Note: the PDK is modified. The flow below ran on IHP SG13G2 with a modified .lib file, in which the cells' delays, pin capacitances and power were randomly rescaled. The results are therefore not those of the original IHP SG13G2. The other PDK files (.lef, .gds, wire RC) are unchanged.

File: config.mk
export PLATFORM = ihp-sg13g2
export DESIGN_NAME = cpu_run_ctrl
export DESIGN_NICKNAME = d
export VERILOG_FILES = /design/src/rtl/cpu_run_ctrl.sv
export SDC_FILE = /design/constraint.sdc
export NUM_CORES = 1
export LEC_CHECK = 0
export BUFFER_PORTS_ARGS = -buffer_cell sg13g2_buf_2
export CAP_MARGIN = 10
export CORE_MARGIN = 30
export CORE_UTILIZATION = 51
export DETAILED_ROUTE_END_ITERATION = 16
export LIB_FILES = /design/modified/sg13g2_stdcell_typ_1p20V_25C.lib
export PLACE_DENSITY = 0.84
export SETUP_SLACK_MARGIN = 0.15
export SLEW_MARGIN = 40
export SYNTH_ARGS = -nofsm -noshare
export SYNTH_HDL_FRONTEND = slang
export SYNTH_SLANG_ARGS = --single-unit
File: constraint.sdc
create_clock -name clk_i -period 1.9 [get_ports clk_i]
set_input_delay 0.285 -clock clk_i [delete_from_list [all_inputs] [get_ports clk_i]]
set_output_delay 0.285 -clock clk_i [all_outputs]
set_load 0.02 [all_outputs]
File: src/rtl/cpu_run_ctrl.sv
// ---------------------------------------------------------------------------
// cpu_run_ctrl
//
// Run/debug sequencer for the two-stage RISC-V core. It owns the core's reset
// and its pipeline-advance enable, and lets a host halt, run, single-step or
// run the core for a fixed number of enabled cycles. A fetch-PC breakpoint
// stops the core before the instruction at the breakpoint address is fetched.
//
// Ports
//   clk_i         clock, all logic on the rising edge
//   rst_i         synchronous active-high reset
//   cmd_valid_i   host command valid
//   cmd_ready_o   command accepted when cmd_valid_i & cmd_ready_o
//   cmd_op_i      0=HALT 1=RUN 2=STEP 3=RUN_N
//   cmd_arg_i     enabled-cycle count for RUN_N
//   bp_en_i       breakpoint enable
//   bp_addr_i     breakpoint fetch address
//   pc_fetch_i    core's current fetch PC
//   cpu_rst_n_o   registered active-low reset to the core
//   cpu_en_o      core advances this cycle
//   halted_o      sequencer is in the HALTED state
//   halt_cause_o  0=none/reset 1=command 2=breakpoint 3=count done
//   retired_o     number of enabled cycles since reset (wraps)
// ---------------------------------------------------------------------------
module cpu_run_ctrl #(
    parameter int PC_W        = 12,
    parameter int CNT_W       = 16,
    parameter int HOLD_CYCLES = 4
) (
    input  logic             clk_i,
    input  logic             rst_i,
    input  logic             cmd_valid_i,
    output logic             cmd_ready_o,
    input  logic [1:0]       cmd_op_i,
    input  logic [CNT_W-1:0] cmd_arg_i,
    input  logic             bp_en_i,
    input  logic [PC_W-1:0]  bp_addr_i,
    input  logic [PC_W-1:0]  pc_fetch_i,
    output logic             cpu_rst_n_o,
    output logic             cpu_en_o,
    output logic             halted_o,
    output logic [1:0]       halt_cause_o,
    output logic [31:0]      retired_o
);

    localparam int HOLD_W = $clog2(HOLD_CYCLES + 1);

    localparam logic [2:0] ST_HOLD    = 3'd0;
    localparam logic [2:0] ST_HALTED  = 3'd1;
    localparam logic [2:0] ST_RUNNING = 3'd2;
    localparam logic [2:0] ST_STEP    = 3'd3;
    localparam logic [2:0] ST_COUNT   = 3'd4;

    localparam logic [1:0] OP_HALT  = 2'd0;
    localparam logic [1:0] OP_RUN   = 2'd1;
    localparam logic [1:0] OP_STEP  = 2'd2;
    localparam logic [1:0] OP_RUN_N = 2'd3;

    localparam logic [1:0] CAUSE_NONE = 2'd0;
    localparam logic [1:0] CAUSE_CMD  = 2'd1;
    localparam logic [1:0] CAUSE_BP   = 2'd2;
    localparam logic [1:0] CAUSE_DONE = 2'd3;

    logic [2:0]        state_q,    state_d;
    logic [HOLD_W-1:0] hold_cnt_q, hold_cnt_d;
    logic [CNT_W-1:0]  cnt_q,      cnt_d;
    logic              bp_skip_q,  bp_skip_d;
    logic [1:0]        cause_q,    cause_d;
    logic              cpu_rst_n_q;
    logic [31:0]       retired_q;

    logic cmd_acc;
    logic halt_acc;
    logic bp_hit;
    logic active;

    assign cmd_ready_o = (state_q == ST_HALTED) || (state_q == ST_RUNNING) ||
                         (state_q == ST_COUNT);
    assign cmd_acc     = cmd_valid_i & cmd_ready_o;
    assign halt_acc    = cmd_acc & (cmd_op_i == OP_HALT);

    // bp_skip lets the core fetch past the breakpoint it just stopped on.
    assign bp_hit   = bp_en_i & (pc_fetch_i == bp_addr_i) & ~bp_skip_q;
    assign active   = (state_q == ST_RUNNING) || (state_q == ST_COUNT);
    // STEP ignores the breakpoint; free-running states stop before the fetch.
    assign cpu_en_o = (state_q == ST_STEP) | (active & ~bp_hit);

    assign cpu_rst_n_o  = cpu_rst_n_q;
    assign halted_o     = (state_q == ST_HALTED);
    assign halt_cause_o = cause_q;
    assign retired_o    = retired_q;

    always_comb begin
        // NOTE: every next-state signal gets a default here so no path leaves it unassigned (no latches).
        state_d    = state_q;
        hold_cnt_d = hold_cnt_q;
        cnt_d      = cnt_q;
        bp_skip_d  = bp_skip_q;
        cause_d    = cause_q;

        case (state_q)
            ST_HOLD: begin
                hold_cnt_d = hold_cnt_q - HOLD_W'(1);
                if (hold_cnt_q == HOLD_W'(1)) begin
                    state_d = ST_HALTED;
                end
            end

            ST_HALTED: begin
                if (cmd_acc) begin
                    case (cmd_op_i)
                        OP_RUN: begin
                            state_d   = ST_RUNNING;
                            bp_skip_d = 1'b1;
                        end
                        OP_STEP: begin
                            state_d = ST_STEP;
                        end
                        OP_RUN_N: begin
                            if (cmd_arg_i == '0) begin
                                cause_d = CAUSE_DONE;
                            end else begin
                                state_d   = ST_COUNT;
                                cnt_d     = cmd_arg_i;
                                bp_skip_d = 1'b1;
                            end
                        end
                        default: begin
                            cause_d = CAUSE_CMD;
                        end
                    endcase
                end
            end

            ST_STEP: begin
                state_d = ST_HALTED;
                cause_d = CAUSE_CMD;
            end

            ST_RUNNING, ST_COUNT: begin
                bp_skip_d = 1'b0;
                // Priority: breakpoint, then HALT, then count exhaustion.
                // Non-HALT commands accepted here are simply dropped.
                if (bp_hit) begin
                    state_d = ST_HALTED;
                    cause_d = CAUSE_BP;
                end else if (halt_acc) begin
                    state_d = ST_HALTED;
                    cause_d = CAUSE_CMD;
                end else if (state_q == ST_COUNT) begin
                    if (cnt_q == CNT_W'(1)) begin
                        state_d = ST_HALTED;
                        cause_d = CAUSE_DONE;
                    end else begin
                        cnt_d = cnt_q - CNT_W'(1);
                    end
                end
            end

            default: begin
                state_d = ST_HALTED;
            end
        endcase
    end

    // NOTE: state registers use non-blocking assignments so every flop samples pre-edge values.
    always_ff @(posedge clk_i) begin
        if (rst_i) begin
            state_q     <= ST_HOLD;
            hold_cnt_q  <= HOLD_W'(HOLD_CYCLES);
            cnt_q       <= '0;
            bp_skip_q   <= 1'b0;
            cause_q     <= CAUSE_NONE;
            cpu_rst_n_q <= 1'b0;
            retired_q   <= '0;
        end else begin
            state_q     <= state_d;
            hold_cnt_q  <= hold_cnt_d;
            cnt_q       <= cnt_d;
            bp_skip_q   <= bp_skip_d;
            cause_q     <= cause_d;
            // Released together with the first HALTED cycle.
            cpu_rst_n_q <= (state_d != ST_HOLD);
            retired_q   <= retired_q + 32'(cpu_en_o);
        end
    end

endmodule
File: ihp-sg13g2_excerpts/config.mk
# Some lines of ihp-sg13g2/config.mk
# The design's config.mk overrides what is set with ?=.
export DONT_USE_CELLS += \
sg13g2_lgcp_1 \
sg13g2_sighold \
sg13g2_slgcp_1 \
sg13g2_dfrbp_2
export IO_PLACER_V ?= Metal2
export IO_PLACER_H ?= Metal3
export MIN_ROUTING_LAYER    ?= Metal2
export MAX_ROUTING_LAYER    ?= Metal5
File: ihp-sg13g2_excerpts/tech.lef
# Some lines of ihp-sg13g2/lef/sg13g2_tech.lef
LAYER Metal2
  TYPE ROUTING ;
  DIRECTION VERTICAL ;
  PITCH 0.48 ;
  WIDTH 0.20 ;
END Metal2
LAYER Metal3
  TYPE ROUTING ;
  DIRECTION HORIZONTAL ;
  PITCH 0.42 ;
  WIDTH 0.20 ;
END Metal3
LAYER Metal4
  TYPE ROUTING ;
  DIRECTION VERTICAL ;
  PITCH 0.48 ;
  WIDTH 0.20 ;
END Metal4
LAYER Metal5
  TYPE ROUTING ;
  DIRECTION HORIZONTAL ;
  PITCH 0.42 ;
  WIDTH 0.20 ;
END Metal5
# Some lines of ihp-sg13g2/lef/sg13g2_stdcell.lef
SITE CoreSite
  CLASS CORE ;
  SIZE 0.48 BY 3.78 ;
END CoreSite
File: ihp-sg13g2_excerpts/setRC.tcl
# Some lines of ihp-sg13g2/setRC.tcl
# Resistance in kohm and capacitance in pF, per um of wire. Final timing uses extracted values instead.
set_layer_rc -layer Metal2 -resistance 2.53519E-03 -capacitance 1.69121E-04
set_layer_rc -layer Metal3 -resistance 1.54329E-03 -capacitance 1.82832E-04
set_layer_rc -layer Metal4 -resistance 6.31424E-04 -capacitance 1.66454E-04
set_layer_rc -layer Metal5 -resistance 6.84051E-04 -capacitance 8.57431E-05
set_wire_rc -signal -resistance 2.07259E-03 -capacitance 1.73072E-04
set_wire_rc -clock -resistance 2.48603E-03 -capacitance 1.44812E-04
File: ihp-sg13g2_excerpts/modified/cells.lib
/* Modified .lib (not the original IHP SG13G2 values) */
/* Excerpt of the modified library that the flow read. Cells: for some kinds of gate, the type with
   the most total area after synthesis (run 1). Some cells of the worst setup path after layout (run
   1) are included. Delay tables are given for some arcs of that path, cut to the rows and columns
   near its slews and loads. The other tables are samples, cut to their first index points.
   Everything else is left out. */
/* /design/modified/sg13g2_stdcell_typ_1p20V_25C.lib (modified) */
library (sg13g2_stdcell_typ_1p20V_25C) {
  delay_model : table_lookup;
  capacitive_load_unit (1,pf);
  leakage_power_unit : "1pW";
  time_unit : "1ns";
  voltage_unit : "1V";
  nom_voltage : 1.2;
  power_lut_template (POWER_7x7ds1) {
    variable_1 : input_transition_time;
    variable_2 : total_output_net_capacitance;
  }
  lu_table_template (TIMING_DELAY_7x7ds1) {
    variable_1 : input_net_transition;
    variable_2 : total_output_net_capacitance;
  }
  power_lut_template (passive_POWER_7x1ds1) {
    variable_1 : input_transition_time;
  }
  cell (sg13g2_a21oi_1) {
    area : 9.072;
    cell_leakage_power : 206.059;
    pin (Y) {
      direction : "output";
      function : "!((A1*A2)+B1)";
      timing () {
        related_pin : "A1";
        timing_sense : negative_unate;
        timing_type : combinational;
        cell_rise (TIMING_DELAY_7x7ds1) {
          index_1 ("0.0186, 0.0966, 0.174");
          index_2 ("0.001, 0.0234");
          values ( \
            "0.0417501, 0.159046", \
            "0.0646565, 0.187934", \
            "0.0771956, 0.212222" \
          );
        }
      }
    }
    pin (A1) {
      direction : "input";
      capacitance : 0.00355643;
      rise_capacitance : 0.00352339;
      fall_capacitance : 0.00358947;
    }
    pin (A2) {
      direction : "input";
      capacitance : 0.0035984;
      rise_capacitance : 0.00365307;
      fall_capacitance : 0.00354373;
    }
    pin (B1) {
      direction : "input";
      capacitance : 0.00339638;
      rise_capacitance : 0.00347958;
      fall_capacitance : 0.00331319;
    }
  }
  cell (sg13g2_and4_1) {
    area : 14.5152;
    cell_leakage_power : 331.162;
    pin (X) {
      direction : "output";
      function : "(A*B*C*D)";
      timing () {
        related_pin : "A";
        timing_sense : positive_unate;
        timing_type : combinational;
        cell_rise (TIMING_DELAY_7x7ds1) {
          index_1 ("0.0186, 0.0966");
          index_2 ("0.001, 0.0234, 0.039");
          values ( \
            "0.135402, 0.234013, 0.288239", \
            "0.171193, 0.270621, 0.324751" \
          );
        }
      }
    }
    pin (A) {
      direction : "input";
      capacitance : 0.0030807;
      rise_capacitance : 0.00306332;
      fall_capacitance : 0.00309808;
    }
    pin (B) {
      direction : "input";
      capacitance : 0.00324453;
      rise_capacitance : 0.00328934;
      fall_capacitance : 0.0031997;
    }
    pin (C) {
      direction : "input";
      capacitance : 0.00323855;
      rise_capacitance : 0.00329546;
      fall_capacitance : 0.00318163;
    }
    pin (D) {
      direction : "input";
      capacitance : 0.00324889;
      rise_capacitance : 0.00331808;
      fall_capacitance : 0.0031797;
    }
  }
  cell (sg13g2_buf_1) {
    area : 7.2576;
    cell_leakage_power : 152.237;
    pin (X) {
      direction : "output";
      function : "A";
      timing () {
        related_pin : "A";
        timing_sense : positive_unate;
        timing_type : combinational;
        cell_fall (TIMING_DELAY_7x7ds1) {
          index_1 ("0.0186, 0.0966, 0.174");
          index_2 ("0.001, 0.0234");
          values ( \
            "0.0785205, 0.160758", \
            "0.127367, 0.211783", \
            "0.157077, 0.243561" \
          );
        }
      }
    }
    pin (A) {
      direction : "input";
      capacitance : 0.00316875;
      rise_capacitance : 0.00320982;
      fall_capacitance : 0.00312767;
    }
  }
  cell (sg13g2_buf_8) {
    area : 23.5872;
    pin (X) {
      direction : "output";
      function : "A";
      timing () {
        related_pin : "A";
        timing_sense : positive_unate;
        timing_type : combinational;
        cell_fall (TIMING_DELAY_7x7ds1) {
          index_1 ("0.0186, 0.0966");
          index_2 ("0.001, 0.1872, 0.312");
          values ( \
            "0.0939308, 0.19159, 0.24481", \
            "0.149295, 0.248757, 0.302066" \
          );
        }
      }
    }
    pin (A) {
      direction : "input";
      capacitance : 0.0119921;
      rise_capacitance : 0.0121924;
      fall_capacitance : 0.0117918;
    }
  }
  cell (sg13g2_dfrbpq_1) {
    area : 48.9888;
    cell_leakage_power : 745.353;
    pin (Q) {
      direction : "output";
      function : "IQ";
      timing () {
        related_pin : "CLK";
        timing_sense : non_unate;
        timing_type : rising_edge;
        cell_fall (TIMING_DELAY_7x7ds1) {
          index_1 ("0.0186, 0.0966, 0.174");
          index_2 ("0.001, 0.0234, 0.039");
          values ( \
            "0.206742, 0.280218, 0.3266", \
            "0.257138, 0.330783, 0.377348", \
            "0.291017, 0.364623, 0.411137" \
          );
        }
      }
    }
    pin (CLK) {
      direction : "input";
      capacitance : 0.00307434;
      rise_capacitance : 0.00329598;
      fall_capacitance : 0.00281577;
      internal_power () {
        rise_power (passive_POWER_7x1ds1) {
          index_1 ("0.0186, 0.0966");
          values ( \
            "0.0100526, 0.00970106" \
          );
        }
      }
    }
    pin (D) {
      direction : "input";
      capacitance : 0.00157578;
      rise_capacitance : 0.00156458;
      fall_capacitance : 0.00158699;
    }
    pin (RESET_B) {
      direction : "input";
      capacitance : 0.00564619;
      rise_capacitance : 0.00565721;
      fall_capacitance : 0.005637;
    }
    ff (IQ,IQN) {
      clear : "RESET_B'";
      clocked_on : "CLK";
      next_state : "D";
    }
  }
  cell (sg13g2_inv_1) {
    area : 5.4432;
    cell_leakage_power : 63.6332;
    pin (Y) {
      direction : "output";
      function : "!(A)";
      timing () {
        related_pin : "A";
        timing_sense : negative_unate;
        timing_type : combinational;
        cell_rise (TIMING_DELAY_7x7ds1) {
          index_1 ("0.0186, 0.0966");
          index_2 ("0.001, 0.0234");
          values ( \
            "0.0213873, 0.0882928", \
            "0.0414267, 0.132474" \
          );
        }
      }
    }
    pin (A) {
      direction : "input";
      capacitance : 0.00332624;
      rise_capacitance : 0.00338627;
      fall_capacitance : 0.00326622;
    }
  }
  cell (sg13g2_mux2_1) {
    area : 18.144;
    cell_leakage_power : 428.63;
    pin (X) {
      direction : "output";
      function : "(!S*A0)+(S*A1)";
      timing () {
        related_pin : "A0";
        timing_sense : positive_unate;
        timing_type : combinational;
        cell_rise (TIMING_DELAY_7x7ds1) {
          index_1 ("0.0186, 0.0966, 0.174");
          index_2 ("0.001, 0.0234, 0.039");
          values ( \
            "0.104979, 0.198819, 0.257803", \
            "0.152169, 0.246451, 0.305563", \
            "0.184282, 0.27975, 0.339052" \
          );
        }
      }
      internal_power () {
        related_pin : "S";
        rise_power (POWER_7x7ds1) {
          index_1 ("0.0186, 0.0966");
          index_2 ("0.001, 0.0234, 0.039");
          values ( \
            "0.00798756, 0.00832249, 0.00834669", \
            "0.00790718, 0.00822512, 0.00827651" \
          );
        }
      }
    }
    pin (A0) {
      direction : "input";
      capacitance : 0.00297519;
      rise_capacitance : 0.00302062;
      fall_capacitance : 0.00292975;
    }
    pin (A1) {
      direction : "input";
      capacitance : 0.00308653;
      rise_capacitance : 0.00313178;
      fall_capacitance : 0.00304128;
    }
    pin (S) {
      direction : "input";
      capacitance : 0.00540383;
      rise_capacitance : 0.00545335;
      fall_capacitance : 0.00535431;
    }
  }
  cell (sg13g2_nand3_1) {
    area : 9.072;
    cell_leakage_power : 90.6722;
    pin (Y) {
      direction : "output";
      function : "!(A*B*C)";
      internal_power () {
        related_pin : "C";
        rise_power (POWER_7x7ds1) {
          index_1 ("0.0186, 0.0966, 0.174");
          index_2 ("0.001, 0.0234, 0.039");
          values ( \
            "0.00144359, 0.00145091, 0.00142659", \
            "0.00131327, 0.00138541, 0.00138186", \
            "0.00135003, 0.00135079, 0.00137031" \
          );
        }
      }
    }
    pin (A) {
      direction : "input";
      capacitance : 0.00434845;
      rise_capacitance : 0.00440277;
      fall_capacitance : 0.00429414;
    }
    pin (B) {
      direction : "input";
      capacitance : 0.00454433;
      rise_capacitance : 0.00470351;
      fall_capacitance : 0.00438515;
    }
    pin (C) {
      direction : "input";
      capacitance : 0.00449855;
      rise_capacitance : 0.00468138;
      fall_capacitance : 0.00431572;
    }
  }
  cell (sg13g2_nand3b_1) {
    area : 12.7008;
    pin (Y) {
      direction : "output";
      function : "!(!A_N*B*C)";
      timing () {
        related_pin : "A_N";
        timing_sense : positive_unate;
        timing_type : combinational;
        cell_fall (TIMING_DELAY_7x7ds1) {
          index_1 ("0.0186, 0.0966");
          index_2 ("0.001, 0.0234");
          values ( \
            "0.0708177, 0.199073", \
            "0.100169, 0.228442" \
          );
        }
      }
    }
    pin (A_N) {
      direction : "input";
      capacitance : 0.00335607;
      rise_capacitance : 0.00340131;
      fall_capacitance : 0.00331081;
    }
    pin (B) {
      direction : "input";
      capacitance : 0.00448937;
      rise_capacitance : 0.00464897;
      fall_capacitance : 0.00432974;
    }
    pin (C) {
      direction : "input";
      capacitance : 0.00451466;
      rise_capacitance : 0.00469784;
      fall_capacitance : 0.00433148;
    }
  }
  cell (sg13g2_nor2_1) {
    area : 7.2576;
    cell_leakage_power : 120.239;
    pin (Y) {
      direction : "output";
      function : "!(A+B)";
      timing () {
        related_pin : "A";
        timing_sense : negative_unate;
        timing_type : combinational;
        cell_rise (TIMING_DELAY_7x7ds1) {
          index_1 ("0.0186, 0.0966");
          index_2 ("0.001, 0.0234");
          values ( \
            "0.0541128, 0.223063", \
            "0.0846377, 0.263212" \
          );
        }
      }
    }
    pin (A) {
      direction : "input";
      capacitance : 0.00331434;
      rise_capacitance : 0.00328328;
      fall_capacitance : 0.00334541;
    }
    pin (B) {
      direction : "input";
      capacitance : 0.00318178;
      rise_capacitance : 0.00326212;
      fall_capacitance : 0.00310142;
    }
  }
  cell (sg13g2_o21ai_1) {
    area : 9.072;
    cell_leakage_power : 158.3;
    pin (Y) {
      direction : "output";
      function : "!((A1+A2)*B1)";
      timing () {
        related_pin : "A2";
        timing_sense : negative_unate;
        timing_type : combinational;
        cell_rise (TIMING_DELAY_7x7ds1) {
          index_1 ("0.0186, 0.0966, 0.174, 0.3294");
          index_2 ("0.001, 0.0234, 0.039");
          values ( \
            "0.0532203, 0.196891, 0.2946", \
            "0.0799866, 0.229313, 0.327342", \
            "0.0987732, 0.260983, 0.359411", \
            "0.125877, 0.319858, 0.424085" \
          );
        }
      }
    }
    pin (A1) {
      direction : "input";
      capacitance : 0.00411329;
      rise_capacitance : 0.0042263;
      fall_capacitance : 0.00400028;
    }
    pin (A2) {
      direction : "input";
      capacitance : 0.00407553;
      rise_capacitance : 0.0043036;
      fall_capacitance : 0.00384747;
    }
    pin (B1) {
      direction : "input";
      capacitance : 0.00391575;
      rise_capacitance : 0.00402554;
      fall_capacitance : 0.00380596;
    }
  }
  cell (sg13g2_or4_1) {
    area : 14.5152;
    cell_leakage_power : 243.254;
    pin (X) {
      direction : "output";
      function : "(A+B+C+D)";
      timing () {
        related_pin : "D";
        timing_sense : positive_unate;
        timing_type : combinational;
        cell_fall (TIMING_DELAY_7x7ds1) {
          index_1 ("0.0186, 0.0966, 0.174");
          index_2 ("0.001, 0.0234");
          values ( \
            "0.153382, 0.247909", \
            "0.181568, 0.276481", \
            "0.207697, 0.303045" \
          );
        }
      }
    }
    pin (A) {
      direction : "input";
      capacitance : 0.0031313;
      rise_capacitance : 0.00314723;
      fall_capacitance : 0.00311536;
    }
    pin (B) {
      direction : "input";
      capacitance : 0.00302155;
      rise_capacitance : 0.00306402;
      fall_capacitance : 0.00297909;
    }
    pin (C) {
      direction : "input";
      capacitance : 0.00298191;
      rise_capacitance : 0.0030436;
      fall_capacitance : 0.00292024;
    }
    pin (D) {
      direction : "input";
      capacitance : 0.00288257;
      rise_capacitance : 0.00300875;
      fall_capacitance : 0.00275639;
    }
  }
  cell (sg13g2_tiehi) {
    area : 7.2576;
    cell_leakage_power : 90.5831;
    pin (L_HI) {
      direction : "output";
      function : "1";
    }
  }
  cell (sg13g2_xnor2_1) {
    area : 14.5152;
    cell_leakage_power : 309.68;
    pin (Y) {
      direction : "output";
      function : "!(A^B)";
      timing () {
        related_pin : "A";
        timing_sense : non_unate;
        timing_type : combinational;
        cell_rise (TIMING_DELAY_7x7ds1) {
          index_1 ("0.0186, 0.0966, 0.174");
          index_2 ("0.001, 0.0234");
          values ( \
            "0.0620116, 0.212513", \
            "0.0934091, 0.249185", \
            "0.112914, 0.280858" \
          );
        }
      }
    }
    pin (A) {
      direction : "input";
      capacitance : 0.00607153;
      rise_capacitance : 0.00610738;
      fall_capacitance : 0.00603569;
    }
    pin (B) {
      direction : "input";
      capacitance : 0.00549537;
      rise_capacitance : 0.00551838;
      fall_capacitance : 0.00547237;
    }
  }
}
Results with the modified .lib:
**Cells and area after synthesis (run 1), for the excerpt's cell types**

Instances and area:

| cell type | number | area (um^2) |
|---|---|---|
| dfrbpq_1 | 58 | 2841.4 |
| mux2_1 | 25 | 453.6 |
| nand3_1 | 48 | 435.5 |
| o21ai_1 | 38 | 344.7 |
| nor2_1 | 36 | 261.3 |
| a21oi_1 | 28 | 254.0 |
| xnor2_1 | 17 | 246.8 |
| inv_1 | 23 | 125.2 |
| buf_1 | 16 | 116.1 |
| and4_1 | 7 | 101.6 |
| or4_1 | 6 | 87.1 |
| buf_8 | 1 | 23.6 |
| nand3b_1 | 1 | 12.7 |
| tiehi | 1 | 7.3 |
| other types (22) | 160 | 1743.6 |
| all cells | 465 | 7054.4 |

**Slew, load and delay along the final worst setup path (run 1)**

With extracted wires. A load is pins plus wire; the timer also models wire resistance, so a delay can differ from the table's value at that load.

- Kind: register to output
- Launch clock arrival: 0.6042 ns

Arcs:

| cell type | timing arc | edges | input wire delay (ns) | slew at the input (ns) | fanout | output load (pF) | arc delay (ns) | output arrival (ns) |
|---|---|---|---|---|---|---|---|---|
| dfrbpq_1 | CLK to Q | rise to fall | 0.0000 | 0.0597 | 2 | 0.0092 | 0.2602 | 0.8644 |
| nand3b_1 | A_N to Y | fall to fall | 0.0000 | 0.0495 | 2 | 0.0104 | 0.1363 | 1.0007 |
| buf_1 | A to X | fall to fall | 0.0002 | 0.1039 | 2 | 0.0088 | 0.1596 | 1.1604 |
| or4_1 | D to X | fall to fall | 0.0001 | 0.0568 | 3 | 0.0224 | 0.2573 | 1.4179 |
| o21ai_1 | A2 to Y | fall to rise | 0.0005 | 0.1192 | 2 | 0.0164 | 0.1907 | 1.6091 |
| nand2_2 | B to Y | rise to fall | 0.0002 | 0.1792 | 1 | 0.0130 | 0.0984 | 1.7077 |
| buf_8 | A to X | fall to fall | 0.0002 | 0.0610 | 1 | 0.0232 | 0.1357 | 1.8435 |

- Data arrival time: 1.8440 ns
- Data required time: 1.6150 ns
- Path slack: -0.2290 ns

Results with the modified .lib:
==> reports/results.ini, run 1 <==
[placed_design]
io_buffer_count=83
dpl_cell_area_sq_um=8606
gp_congestion=0.5677
dp_hpwl_microns=13210
place_ws_ns=-0.1419

[setup_path]
cp_max_fo=3
timing.rr.start=state_q[0]$_SDFF_PP0_
critPathLaunch=bp_skip_q$_SDFFE_PP0P_
critical_path_required_ns=1.62
cp.arrival_ns=1.84
worstSetupStartpointType=flip-flop
worstSetupPathType=reg2out
endpoint_kind=output port

[layout]
area_growth_pct=42.85
seq_area_sq_um=2858
final_core_util_pct=73.43
antennaDiodeCount=0
drive_gt1_share_pct=25.64
multi_input_area_sq_um=3905
fin_area_sq_um=10080
fillCellCount=607
layout.nets=783

[clocking]
clk_latency_ns=0.61
cts_tree=built
clk_pin_slew_ns=0.06
clock_path_buffers=2
cts_made_buffers=17
cts_root_buffer=buf_4
htreeDepth=4
clock-sinks=58

[sta]
slew_headroom_pct=83.20
fmax_ghz=0.4697
setup_ws_ns=-0.2290
period_share_pct=112.1
layout_min_cycle_time_ns=2.129
hold_viol_final=0
setup_tns_ns=-0.9319
drv_fanout=1
maxSlewViolCount=0
rsz0062_at_grt=true
skew_ns=0.01466
worstMarginPinSlew_ns=0.4213
finalSetupViolCount=18

[logic_synthesis]
netlist_area_sq_um=7054
synth_cell_type_count=36
syn_inst=465
ys_ff_latch=58
synth_ff_type=dfrbpq_1
ys_seq_area_share_pct=40.28
post_synth.cell_area_avg_sq_um=15.17
ys_warn_count=1

[power_and_ir_drop]
p_clk_share_pct=26.3
seqPwrFrac_pct=39.4
leakage_nw=462.4
p_int_w=0.003031
switching_power_w=0.001377
irDropWorstVdd_mv=6.447
power_w=0.004408
powerDensity_nw_per_um2=437.4
swShare_pct=31.23
comb_power_share_pct=34.3

[floorplanning]
die-area_sq_um=31550
row_count=31
fp.coreArea_sq_um=13720
dieHeight_microns=177.6
die_w_microns=177.6
initial_utilization_pct=51.40
nWellTaps=0
ios=84

[min_path]
hold_start=cmd_arg_i[3]
hold_class=in2reg

[grt]
grt_overflow=0
grt_pass1_vias=4215
gr-usage-all-layers_pct=7.778
grt_first_pass_wirelength_microns=27890
antenna_found_initial=0
grt_max_degree=17

[routing]
drc=0
wl_per_cell_microns=26.15
dr.first_iter.drc_count=413
wl_microns=19380
drtAntennaViolNets=0
viasPerCell=6.045
vias=4479
dr.pass1.iters=4

[job]
maxCapViolCount=0

[status]
violations=fanout limit, setup timing
status=finished, violations left

==> power by group through the flow <==
| stage | clock network [W] | registers, W | logic [W] |
|---|---|---|---|
| final | 0.00116 | 0.00174 | 0.00151 |
| after global routing | 0.00123 | 0.00174 | 0.00160 |
| after CTS | 0.00117 | 0.00173 | 0.00134 |
| after detailed placement | 0 | 0.00176 | 0.00114 |
| after global placement | 0 | 0.00176 | 0.00112 |
| after floorplan | 0 | 0.00176 | 0.000781 |
==> final cells by class <==
type | instances | area share, %
Multi-Input combinational cell | 355 | 38.75
Sequential cell | 58 | 28.36
Clock buffer | 23 | 4.321
Timing Repair Buffer | 224 | 23.15
Tie cell | 58 | 4.177
Inverter | 23 | 1.242
==> synthesized netlist by cell type, types with 13 or more instances <==
| master | n | area, sq um |
|---|---|---|
| inv_1 | 23 | 125.2 |
| nand2_1 | 27 | 196.0 |
| nor2_1 | 36 | 261.3 |
| nor2b_1 | 26 | 235.9 |
| nand3_1 | 48 | 435.5 |
| mux2_1 | 25 | 453.6 |
| xnor2_1 | 17 | 246.8 |
| dfrbpq_1 | 58 | 2841 |
| nor4_1 | 13 | 141.5 |
| o21ai_1 | 38 | 344.7 |
| a21oi_1 | 28 | 254.0 |
| buf_1 | 16 | 116.1 |
==> cell usage in the layout, fill, tap and decap left out, types with 23 or more instances in the layout <==
master	netlist	layout
buf_1	16	96
o21ai_1	38	38
inv_1	23	23
a21oi_1	28	24
mux2_1	25	25
nand3_1	48	48
nand2_1	27	25
buf_2	5	98
dfrbpq_1	58	49
buf_8	1	41
nor2_1	36	36
nor2b_1	26	26
tiehi	1	58
==> registers in the layout (all words and copies together) (netlist names) <==
name,count
hold_cnt_q,3
state_q,3
bp_skip_q,1
halt_cause_o,2
cnt_q,16
retired_o,32
cpu_rst_n_o,1
==> stage by stage <==
step | hold slack, ns | cells
global placement | 0.3754 | 656
detailed placement | 0.3849 | 656
floorplan | 0.3548 | 522
global route | -0.01613 | 741
finish | 0.02504 | 741
CTS | 0.001025 | 725
==> what timing repair did <==
action / CTS / global route
gates resized for setup: 42 / 30
pin swaps: 20 / 21
hold endpoints to repair: 6 / 1
endpoints found under the setup margin: 32 / 55
hold buffers: 6 / 1
cloned: 0 / 0
setup buffers: 40 / 15
==> critical path: stages, from the launching register on <==
cell      delay [ns]
dfrbpq_1        0.26
nand3b_1        0.14
buf_1           0.16
or4_1           0.26
o21ai_1         0.19
nand2_2         0.10
buf_8           0.14
==> worst paths after layout <==
path | endpoint | slack [ns] | cells past startpoint
worst max register to register | bp_skip_q$_SDFFE_PP0P_ | -0.09 | 14
worst min-delay path | cnt_q[3]$_SDFFE_PP0P_ | 0.03 | 5
worst max-delay path | cpu_en_o | -0.23 | 6
worst min register to register | cnt_q[9]$_SDFFE_PP0P_ | 0.42 | 2
==> metal layers <==
layer	up-vias	wire length (microns)	global-route usage, %
Metal4	2	1298	0.2133
Metal1	2187	-	-
Metal3	228	7612	11.01
Metal2	2062	10440	21.05
Metal5	-	29	0
==> logic make-up after synthesis <==
family | after synthesis | share of synthesized area, %
and+or+nand+nor | 224 | 30.27
AOI/OAI and AO/OA | 88 | 12.71
DFF | 58 | 40.28
buffers and inverters | 51 | 6.507
muxes | 25 | 6.430
xor gates and xnor gates | 18 | 3.704
other | 1 | 0.1029
(Power assumes the default switching activity.)
==> run 2: changes to the inputs <==
- SETUP_SLACK_MARGIN: 0.15 -> not set
Results with the modified .lib:
==> run 2 against run 1 <==
The run still ends with fanout limit, setup timing unresolved. Routed wire length fell by 3.3%. Non-clock buffer count fell by 26. Register-to-register slack barely moved. Fmax rose by 4.3%. First-iteration DRC count fell by 16%. Power fell by 2.5%.
==> reports/results.ini, run 2 (same netlist as run 1, synthesis figures left out) <==
[status]
status=finished, violations left
violations=fanout limit, setup timing

[min_path]
hold_start=cmd_arg_i[15]
hold_class=in2reg

[floorplanning]
nWellTaps=0
fp.coreArea_sq_um=13720
ios=84
initial_utilization_pct=51.40
die-area_sq_um=31550
row_count=31
die_w_microns=177.6
dieHeight_microns=177.6

[placed_design]
dp_hpwl_microns=13570
place_ws_ns=-0.1614
placed_cells=654
dpl_cell_area_sq_um=8595
gp_congestion=0.5807
io_buffer_count=83

[clocking]
cts_root_buffer=buf_4
clk_pin_slew_ns=0.06
clock_path_buffers=2
htreeDepth=4
clk_latency_ns=0.61
cts_tree=built
cts_made_buffers=17
clock-sinks=58

[sta]
layout_min_cycle_time_ns=2.041
hold_viol_final=0
whs_ns=0.02423
finalSetupViolCount=20
rsz0062_at_grt=true
setup_tns_ns=-0.8070
skew_ns=0.01262
drv_fanout=1
period_share_pct=107.4
maxSlewViolCount=0
worstMarginPinSlew_ns=0.4671
fmax_ghz=0.4899
slew_headroom_pct=81.37
setup_ws_ns=-0.1413

[setup_path]
cp.arrival_ns=1.76
timing.rr.start=state_q[1]$_SDFF_PP0_
worstSetupStartpointType=flip-flop
worstSetupPathType=reg2out
critical_path_required_ns=1.62
cp_max_fo=4
endpoint_kind=output port
critPathLaunch=state_q[1]$_SDFF_PP0_

[layout]
layout.nets=757
final_common_cell=buf_2
fillCellCount=656
fin_area_sq_um=9731
largest_reg_flops=32
area_growth_pct=37.94
drive_gt1_share_pct=22.38
final_cell_mix=buf_2, buf_1, tiehi
fin_cells=724
antennaDiodeCount=0

[power_and_ir_drop]
swShare_pct=31.56
comb_power_share_pct=31.2
p_int_w=0.002939
irDropWorstVdd_mv=6.614
p_clk_share_pct=28.2
powerDensity_nw_per_um2=441.4
seqPwrFrac_pct=40.5
switching_power_w=0.001356
leakage_nw=474.4

[grt]
grt_max_degree=17
grt_pass1_vias=4100
grt_overflow=0
gr-usage-all-layers_pct=7.763
grt_first_pass_wirelength_microns=27730
antenna_found_initial=0

[routing]
vias=4340
drc=0
wl_microns=18730
wl_per_cell_microns=25.87
viasPerCell=5.994
dr.first_iter.drc_count=348
dr.pass1.iters=5
drtAntennaViolNets=0

[job]
maxCapViolCount=0

[run 2: cell types whose count changed in the layout (fill, tap and decap cells not counted), moves of 2 or more]
| cell | previous run | this run |
|---|---|---|
| buf_4 | 4 | 2 |
| a21oi_2 | 7 | 3 |
| dlygate4sd3_1 | 6 | 12 |
| buf_8 | 41 | 30 |
| nor3_1 | 6 | 9 |
| buf_2 | 98 | 94 |
| nor3_2 | 8 | 5 |
| inv_1 | 23 | 27 |
| a21oi_1 | 24 | 28 |
| buf_1 | 96 | 87 |
[run 2: final timing paths]
path / endpoint / slack, ns / depth (start not counted)
hold / removal: cnt_q[15]$_SDFFE_PP0P_ / 0.02 / 4
setup / recovery: cmd_ready_o / -0.14 / 5
hold reg to reg: bp_skip_q$_SDFFE_PP0P_ / 0.40 / 2
setup reg to reg: cnt_q[5]$_SDFFE_PP0P_ / -0.09 / 8
[run 2: timing repair]
action                                  4_1_cts  5_1_grt
pin swaps                                     6        8
endpoints found under the setup margin        9       39
setup buffers                                13       14
hold buffers                                 12        0
gates resized for setup                      19       20
hold endpoints to repair                     12        0
[run 2: stage by stage]
stage          total power [W]  utilization (%)
2_1_floorplan         0.002537                -
3_3_place_gp          0.002874            62.63
3_5_place_dp          0.002907            62.63
4_1_cts               0.004225            69.50
5_1_grt               0.004457            70.90
6_report              0.004295            70.90
[run 2: power by group through the flow]
stage	sequential (W)	clock, W	combinational [W]
after CTS	0.00174	0.00123	0.00126
after detailed placement	0.00176	0	0.00114
final	0.00174	0.00121	0.00134
after global placement	0.00175	0	0.00112
after floorplan	0.00176	0	0.000782
after global routing	0.00175	0.00128	0.00143
[run 2: area by class of cell]
class	instances	area, sq um	area share [%]
Sequential cell	58	2856	29.35
Tie cell	58	420.9	4.326
Timing Repair Buffer	198	1990	20.45
Clock inverter	4	21.77	0.2238
Inverter	23	125.2	1.287
Multi-Input combinational cell	355	3845	39.51
Clock buffer	28	471.7	4.848
[run 2: metal layers]
layer	track usage (%)	wire (microns)
Metal2	21.19	9889
Metal3	10.66	7072
Metal4	0.4551	1721
Metal5	0	47
[run 2: critical path: stages (launching register included)]
cell and delay [ns]:
dfrbpq_2 0.31, buf_4 0.15, nor3_2 0.22, buf_2 0.23
nand2b_1 0.11, buf_8 0.13
